[src/rtl/seq_muldiv_unit.sv]
// seq_muldiv_unit: multi-cycle unsigned MUL/DIV/MOD unit, one bit per clock.
// Ports: clk, rst (async, active-high); start/op/a/b/rd_in request;
//   busy, done, wrt, result, rd_out, div0 status and write-back.
module seq_muldiv_unit #(
   parameter int W = 8
) (
   input  logic         clk,
   input  logic         rst,
   input  logic         start,
   input  logic [1:0]   op,
   input  logic [W-1:0] a,
   input  logic [W-1:0] b,
   input  logic [3:0]   rd_in,
   output logic         busy,
   output logic         done,
   output logic         wrt,
   output logic [W-1:0] result,
   output logic [3:0]   rd_out,
   output logic         div0
);

   localparam int CW = (W > 2) ? $clog2(W) : 1;
   localparam logic [CW-1:0] LAST = CW'(W - 1);

   typedef enum logic [1:0] {
      IDLE = 2'd0,
      RUN  = 2'd1,
      DONE = 2'd2
   } state_t;

   state_t        state_q, state_d;
   logic [CW-1:0] cnt_q, cnt_d;
   logic [1:0]    op_q, op_d;
   // Multiplicand for MUL, divisor for DIV/MOD.
   logic [W-1:0]  opnd_q, opnd_d;
   // MUL: {hi,lo} is the product/multiplier shift pair.
   // DIV: hi is the partial remainder, lo shifts dividend out and quotient in.
   logic [W-1:0]  hi_q, hi_d;
   logic [W-1:0]  lo_q, lo_d;
   logic [3:0]    rdl_q, rdl_d;
   logic [W-1:0]  res_q, res_d;
   logic [3:0]    rdo_q, rdo_d;
   logic          div0_q, div0_d;

   logic [W:0]    mul_sum;
   logic [W:0]    part;
   logic [W:0]    trial;
   logic          ge;
   logic [W-1:0]  it_hi;
   logic [W-1:0]  it_lo;

   always_ff @(posedge clk or posedge rst) begin
      if (rst) begin
         state_q <= IDLE;
         cnt_q   <= '0;
         op_q    <= '0;
         opnd_q  <= '0;
         hi_q    <= '0;
         lo_q    <= '0;
         rdl_q   <= '0;
         res_q   <= '0;
         rdo_q   <= '0;
         div0_q  <= 1'b0;
      end else begin
         state_q <= state_d;
         cnt_q   <= cnt_d;
         op_q    <= op_d;
         opnd_q  <= opnd_d;
         hi_q    <= hi_d;
         lo_q    <= lo_d;
         rdl_q   <= rdl_d;
         res_q   <= res_d;
         rdo_q   <= rdo_d;
         div0_q  <= div0_d;
      end
   end

   always_comb begin
      mul_sum = {1'b0, hi_q} + (lo_q[0] ? {1'b0, opnd_q} : '0);
      part    = {hi_q, lo_q[W-1]};
      trial   = part - {1'b0, opnd_q};
      // The remainder stays below the divisor (or below 2^k on the
      // k-th step when dividing by zero), so the trial MSB is the borrow.
      ge      = ~trial[W];
      if (op_q[1]) begin
         it_hi = ge ? trial[W-1:0] : part[W-1:0];
         it_lo = {lo_q[W-2:0], ge};
      end else begin
         it_hi = mul_sum[W:1];
         it_lo = {mul_sum[0], lo_q[W-1:1]};
      end
   end

   always_comb begin
      state_d = state_q;
      cnt_d   = cnt_q;
      op_d    = op_q;
      opnd_d  = opnd_q;
      hi_d    = hi_q;
      lo_d    = lo_q;
      rdl_d   = rdl_q;
      res_d   = res_q;
      rdo_d   = rdo_q;
      div0_d  = div0_q;
      unique case (state_q)
         IDLE, DONE: begin
            if (start) begin
               op_d    = op;
               opnd_d  = op[1] ? b : a;
               hi_d    = '0;
               lo_d    = op[1] ? a : b;
               cnt_d   = '0;
               rdl_d   = rd_in;
               state_d = RUN;
            end else begin
               state_d = IDLE;
            end
         end
         RUN: begin
            hi_d  = it_hi;
            lo_d  = it_lo;
            cnt_d = cnt_q + CW'(1);
            if (cnt_q == LAST) begin
               state_d = DONE;
               res_d   = op_q[0] ? it_hi : it_lo;
               rdo_d   = rdl_q;
               div0_d  = op_q[1] & (opnd_q == '0);
            end
         end
         default: state_d = IDLE;
      endcase
   end

   assign busy   = (state_q == RUN);
   assign done   = (state_q == DONE);
   assign wrt    = done;
   assign result = res_q;
   assign rd_out = rdo_q;
   assign div0   = div0_q;

endmodule

[config.mk]
export PLATFORM = ihp-sg13g2
export DESIGN_NAME = seq_muldiv_unit
export DESIGN_NICKNAME = d
export VERILOG_FILES = /design/src/rtl/seq_muldiv_unit.sv
export SDC_FILE = /design/constraint.sdc
export NUM_CORES = 1
export LEC_CHECK = 0
export BUFFER_PORTS_ARGS = -buffer_cell sg13g2_buf_2
export CORE_ASPECT_RATIO = 1.4
export CORE_MARGIN = 35
export CORE_UTILIZATION = 58
export DETAILED_ROUTE_END_ITERATION = 16
export PLACE_DENSITY = 0.88
export SETUP_SLACK_MARGIN = 0.3
export SLEW_MARGIN = 25
export SYNTH_ARGS = -nofsm -noshare
export SYNTH_HDL_FRONTEND = slang
export SYNTH_SLANG_ARGS = --single-unit
[constraint.sdc]
create_clock -name clk -period 1.9 [get_ports clk]
set_input_delay 0.19 -clock clk [delete_from_list [all_inputs] [get_ports clk]]
set_output_delay 0.19 -clock clk [all_outputs]
set_load 0.1 [all_outputs]
==> summary.txt, run 1 <==
GRT
  • Initial antenna violation count: 0
  • Global route overflow: 0
  • Largest net degree at the start of global routing: 9
  • Vias in the first global route: 3100
  • First-pass GRT wire length: 21000 µm
  • Total GRT Usage: 0.0586

STA
  • Least-Margin Pin Slew: 0.284 ns
  • Setup TNS: 0 ns
  • Max-slew violation count: 0
  • Final period utilization: 0.943
  • Clock Skews: 0.00562 ns
  • Final setup vio count: 0
  • Period minus WS final: 1.79 ns
  • Max Freq: 0.558 GHz
  • Hold Vio Cnt, Final: 0
  • Rel. slew slack: 0.887
  • Final worst slack: 0.108 ns
  • RSZ-0062 raised after global routing: yes
  • Hold slack: 0.127 ns
  • Max-fanout violation count: 0

Synthesis
  • Post-synthesis cell type count: 42
  • Syn Area/Cell: 15.1 µm²
  • Yosys top cell by area: dfrbpq_1
  • Synth warnings: 1
  • Post-synth top area share: 0.369
  • Post-synth top flop: dfrbpq_1
  • Top post-synthesis cells by area: dfrbpq_1, mux2_1, o21ai_1
  • Synthesized area: 6380 µm²
  • Gate Count Post-Synth: 422
  • Syn Nets: 447
  • Seq cells post-synth: 48
  • Post-synthesis sequential area ratio: 0.369

Clock tree
  • Clk Latency, worst-skew pair: 0.23 ns
  • CTS H-tree depth: 3
  • Max Root-Sink Buffers: 2
  • CTS Buf Count: 9
  • Clk pin slew, worst setup/hold paths: 0.05 ns
  • Clock sink total: 48
  • CTS tree: done
  • Clock Root Buffer: buf_4
  • Hold-fix buffers, CTS: 0

Route
  • Routed Antenna Nets: 0
  • Drt wl/cell: 27.7 µm
  • First-pass DRT Iterations: 4
  • DRT iter0 DRCs: 327
  • Vias: 3539
  • Final WL: 14100 µm
  • Residual DRC: 0
  • Vias per Instance: 6.94

Cells and area
  • FILL cells: 535
  • Non-Filler Instances: 510
  • Storage cell area: 2360 µm²
  • Most frequent cells in the layout: buf_1, nand2_1, o21ai_1, buf_2, dfrbpq_1
  • Most common cell after layout, fill and taps aside: buf_1
  • P&R area growth vs syn: 9.13%
  • Final core utilization: 0.651
  • Area of the multi-input gates: 3430 µm²
  • Ant diodes: 0
  • Layout Nets: 537
  • Ratio of cells with drive above 1 in the final layout: 0.180
  • Fin area: 6960 µm²

Floorplanning
  • # IOs: 41
  • Site Rows: 32
  • DIE AREA: 30800 µm²
  • Chip Width: 159 µm
  • Well Taps: 0
  • Die height: 194 µm
  • Core ar.: 10700 µm²
  • Starting Density: 0.597

Setup path
  • Startpoint types: register
  • Setup CP Type: reg -> reg
  • R2R depth: 10
  • Data required time of the critical path: 2.01 ns
  • Critical path endpoint category: register
  • Critical Path AT: 1.90 ns
  • Crit path max fanout: 5

Pwr
  • VDD IR-drop max: 11600 µV
  • Power Total: 6.46 mW
  • Leakage power: 273 nW
  • Power per Cell Area: 928 nW/µm²

Placed design
  • Placed cell count: 468
  • GP Congestion: 0.517
  • Hpwl dp: 11000 µm
  • Placement Cell Area: 6490 µm²
  • PortBufs: 40
  • Placement Setup Slack: 0.101 ns

Status
  • Status: completed

Flow run
  • Max-cap check violation count: 0

Hold path
  • Hold Path Cell Cnt: 3
  • HP Class: in -> reg
-- synthesized netlist by cell type (2+ instances only) --
master    count
nor3_1       12
a221oi_1      6
a21oi_1      32
inv_1        15
xnor2_1      16
a22oi_1      16
nand4_1       3
nand2_1      49
a21oi_2       3
mux2_2        3
dfrbpq_1     48
or2_1         3
nor2_2        2
and3_1        4
o21ai_1      45
nor4_1        9
or4_1         2
or3_1         3
a21o_2        2
a21o_1        5
buf_8        14
and2_1        4
nor2b_1      13
nand2_2       2
nor3_2        3
mux2_1       24
nand2b_1     15
nand3_1      12
buf_1        17
buf_2         3
nor2_1       24
buf_4         3
-- cells by family after synthesis --
group	Yosys count	share of synthesized area
AO/OA/AOI/OAI	109	0.172
XOR/XNOR	17	0.0387
AND/OR/NAND/NOR	166	0.234
multiplexers	28	0.0836
buffers and inverters	54	0.103
flip-flops	48	0.369
-- registers in the layout, summed over array words and instances (netlist names) --
register	count
cnt_q	3
div0	1
hi_q	8
lo_q	8
op_q	2
opnd_q	8
rd_out	4
rdl_q	4
result	8
state_q	2
-- final timing paths --
check / start / end / slack [ns]
min in group asynchronous: rst / cnt_q[2] / 0.27
worst min register to register: result[3] / result[3] / 0.31
worst max-delay path: hi_q[0] / result[6] / 0.11
max in group asynchronous: rst / div0 / 1.08
worst min-delay path: op[0] / op_q[0] / 0.13
worst max register to register: hi_q[0] / result[6] / 0.11
-- layout make-up --
| class | count | share of cell area |
|---|---|---|
| Timing Repair Buffer | 117 | 0.136 |
| Multi-Input combinational cell | 320 | 0.493 |
| Inverter | 16 | 0.0128 |
| Sequential cell | 48 | 0.340 |
| Clock buffer | 9 | 0.0188 |
-- routing by layer --
| layer | up-vias | wire (µm) | track usage |
|---|---|---|---|
| Metal1 | 1696 | - | - |
| Metal2 | 1600 | 7490 | 0.167 |
| Metal3 | 240 | 5200 | 0.0768 |
| Metal4 | 3 | 1440 | 0.00219 |
| Metal5 | - | 15 | 0 |
-- critical path: stages, from the launching register on --
cell and delay, ns:
dfrbpq_2 0.22, a22oi_1 0.19, buf_2 0.14, nor2_2 0.04
a221oi_1 0.25, a21o_2 0.19, o21ai_1 0.09, a21oi_2 0.11
xnor2_1 0.12, mux4_1 0.22, mux2_1 0.12
-- power breakdown --
part           switching (mW)  internal (mW)  total, mW
registers               0.367           2.07       2.44
logic                    2.23           1.42       3.65
clock network           0.195          0.174      0.369
-- what timing repair did --
item                       in CTS  in global routing
setup endpoints to repair      15                 15
resized for setup              11                 11
pin swaps                      14                 15
setup buffers                  19                 14
cloned                          0                  0
Power figures use the tool's default switching activity.
==> inputs of run 2 (changes only) <==
--- a/config.mk
+++ b/config.mk
@@ -8,9 +8,11 @@
 export BUFFER_PORTS_ARGS = -buffer_cell sg13g2_buf_2
 export CORE_ASPECT_RATIO = 1.4
 export CORE_MARGIN = 35
-export CORE_UTILIZATION = 58
+export CORE_UTILIZATION = 30
+export CTS_BUF_LIST = sg13g2_buf_4
 export DETAILED_ROUTE_END_ITERATION = 16
-export PLACE_DENSITY = 0.88
+export MAX_ROUTING_LAYER = Metal4
+export PLACE_DENSITY = 0.54
 export SETUP_SLACK_MARGIN = 0.3
 export SLEW_MARGIN = 25
 export SYNTH_ARGS = -nofsm -noshare
==> summary.txt, run 2 (synthesis results as in run 1) <==
Setup path
  • Startpoint types: register
  • R2R depth: 10 (unchanged)
  • Critical path endpoint category: register
  • Slowest CP cell: dfrbpq_2
  • Worst path max stage delay: 0.23 ns (-0.02 ns)
  • Critical Path AT: 1.83 ns (-0.07 ns)
  • Top cell by count, worst path: a221oi_1
  • Reg2Reg Setup Slack: 0.20 ns (+0.09 ns)
  • Critical R2R Launch: hi_q[0]
  • Crit path cell chain: buf_1 > nand2b_2 > a221oi_1 > nor3_2 > a21oi_2 > nor4_1 > or3_1 > a221oi_1 > mux4_1 > mux2_1
  • Crit path max fanout: 6 (+1)
  • Setup CP Type: reg -> reg
  • R2r endpoint: result[6]
  • Data required time of the critical path: 2.03 ns (+0.02 ns)

GRT
  • Largest net degree at the start of global routing: 9 (unchanged)
  • Initial antenna violation count: 0 (unchanged)
  • Global route overflow: 0 (unchanged)
  • Total GRT Usage: 0.0599 (+0.00131)
  • Vias in the first global route: 3177 (+2.5%)
  • First-pass GRT wire length: 22600 µm (+7.5%)

Cells and area
  • Ratio of cells with drive above 1 in the final layout: 0.197 (+0.0164)
  • Most frequent cells in the layout: buf_1, nand2_1, buf_2, o21ai_1, dfrbpq_1
  • Fin area: 6960 µm² (about the same)
  • FILL cells: 1388 (+160%)
  • Layout Nets: 530 (-1.3%)
  • Ant diodes: 0 (unchanged)
  • Storage cell area: 2360 µm² (unchanged)
  • Most common cell after layout, fill and taps aside: buf_1
  • Non-Filler Instances: 503 (-1.4%)
  • Area of the multi-input gates: 3430 µm² (about the same)
  • P&R area growth vs syn: 9.10% (about the same)

Floorplanning
  • DIE AREA: 46900 µm² (+52%)
  • Die height: 243 µm (+25%)
  • Chip Width: 193 µm (+22%)
  • # IOs: 41 (unchanged)
  • Core ar.: 20400 µm² (+91%)
  • Well Taps: 0 (unchanged)
  • Starting Density: 0.312 (-0.285)
  • Site Rows: 44 (+38%)

STA
  • Period minus WS final: 1.70 ns (-0.0934 ns)
  • Hold Vio Cnt, Final: 0 (unchanged)
  • Least-Margin Pin Slew: 0.271 ns (-0.0125 ns)
  • Final period utilization: 0.894 (-0.0491)
  • Max-fanout violation count: 0 (unchanged)
  • Max-slew violation count: 0 (unchanged)
  • Setup TNS: 0 ns (unchanged)
  • Clock Skews: 0.0114 ns (+0.00577 ns)
  • Final setup vio count: 0 (unchanged)
  • Max Freq: 0.589 GHz (+5.5%)
  • Final worst slack: 0.201 ns (+0.0934 ns)
  • Rel. slew slack: 0.892 (+0.00498)
  • RSZ-0062 raised after global routing: yes

Hold path
  • Hold endpoint: op_q[0]
  • Hold Path Cell Cnt: 3 (unchanged)
  • Hold Crit Start: op[0]
  • HP Class: in -> reg

Placed design
  • Placement Cell Area: 6490 µm² (about the same)
  • Placement Setup Slack: 0.0858 ns (-0.0149 ns)
  • Placed cell count: 467 (-0.21%)
  • Hpwl dp: 12300 µm (+12%)
  • PortBufs: 40 (unchanged)
  • GP Congestion: 0.605 (+17%)

Pwr
  • VDD IR-drop max: 11000 µV (-5.6%)
  • Power per Cell Area: 944 nW/µm² (+1.7%)
  • Leakage power: 864 nW (+220%)

Route
  • Drt wl/cell: 31.0 µm (+12%)
  • First-pass DRT Iterations: 4 (unchanged)
  • Residual DRC: 0 (unchanged)
  • DRT iter0 DRCs: 259 (-21%)
  • Routed Antenna Nets: 0 (unchanged)
  • Vias: 3376 (-4.6%)
  • Final WL: 15600 µm (+10%)
  • Metal3 WL: 5710 µm (+9.8%)
  • Vias per Instance: 6.71 (-3.3%)
  • Metal4 wire length: 853 µm (-41%)
  • Metal2 WL: 9020 µm (+20%)

Clock tree
  • Max Root-Sink Buffers: 2 (unchanged)
  • Clock Root Buffer: buf_4
  • CTS Buf Count: 9 (unchanged)
  • Clock sink total: 48 (unchanged)
  • CTS H-tree depth: 3 (unchanged)
  • Hold-fix buffers, CTS: 0 (unchanged)
  • CTS tree: done
  • Clk Latency, worst-skew pair: 0.24 ns (about the same)
  • Clk pin slew, worst setup/hold paths: 0.06 ns (about the same)

Flow run
  • Max-cap check violation count: 0 (unchanged)

Status
  • Status: completed
-- run 2: cell types whose count changed in the layout (fill, tap and decap cells not counted), sizes merged --
cell | previous run | this run
buf | 126 | 119
-- run 2: power by group --
part           internal [mW]  switching (mW)
clock                  0.175           0.230
sequential              2.07           0.335
combinational           1.49            2.27
-- run 2: timing repair --
action | in CTS | in global routing
gates resized for setup | 18 | 8
setup endpoints to repair | 17 | 17
setup buffers | 19 | 8
pin swaps | 18 | 19
hold endpoints to repair | 0 | 0
-- run 2: cell type report --
| class | count | area share |
|---|---|---|
| timing repair buffer | 110 | 0.135 |
| inverter | 16 | 0.0128 |
| multi-input combinational | 320 | 0.494 |
| clock buffer | 9 | 0.0188 |
| sequential | 48 | 0.340 |
-- run 2: layer usage --
| layer | GRT usage | part of all wire |
|---|---|---|
| Metal2 | 0.122 | 0.58 |
| Metal5 | - | 0 |
| Metal3 | 0.0558 | 0.37 |
| Metal4 | 0.00251 | 0.055 |
-- run 2: critical path: cells and delay by family, from the launching register on --
| family | cells | cell delay (ns) |
|---|---|---|
| AO/OA/AOI/OAI | 3 | 0.55 |
| buffers and inverters | 1 | 0.09 |
| flip-flops | 1 | 0.23 |
| multiplexers | 2 | 0.32 |
| AND/OR/NAND/NOR | 4 | 0.38 |
-- run 2: worst max-delay path by stage --
stage | from | endpoint | slack (ns)
2_1_floorplan | opnd_q[1] | result[6] | 0.34
3_3_place_gp | opnd_q[1] | result[6] | 0.14
3_5_place_dp | opnd_q[1] | result[6] | 0.09
4_1_cts | opnd_q[1] | result[6] | 0.25
5_1_grt | opnd_q[1] | hi_q[7] | 0.11
6_report | hi_q[0] | result[6] | 0.20
-- run 2: stage by stage --
step | utilization | total power, mW | hold WS [ns]
finish | 0.340 | 6.57 | 0.117
global route | 0.340 | 6.96 | 0.102
detailed placement | 0.317 | 5.75 | 0.284
global placement | 0.317 | 5.73 | 0.277
floorplan | - | 5.20 | 0.270
CTS | 0.336 | 6.44 | 0.104
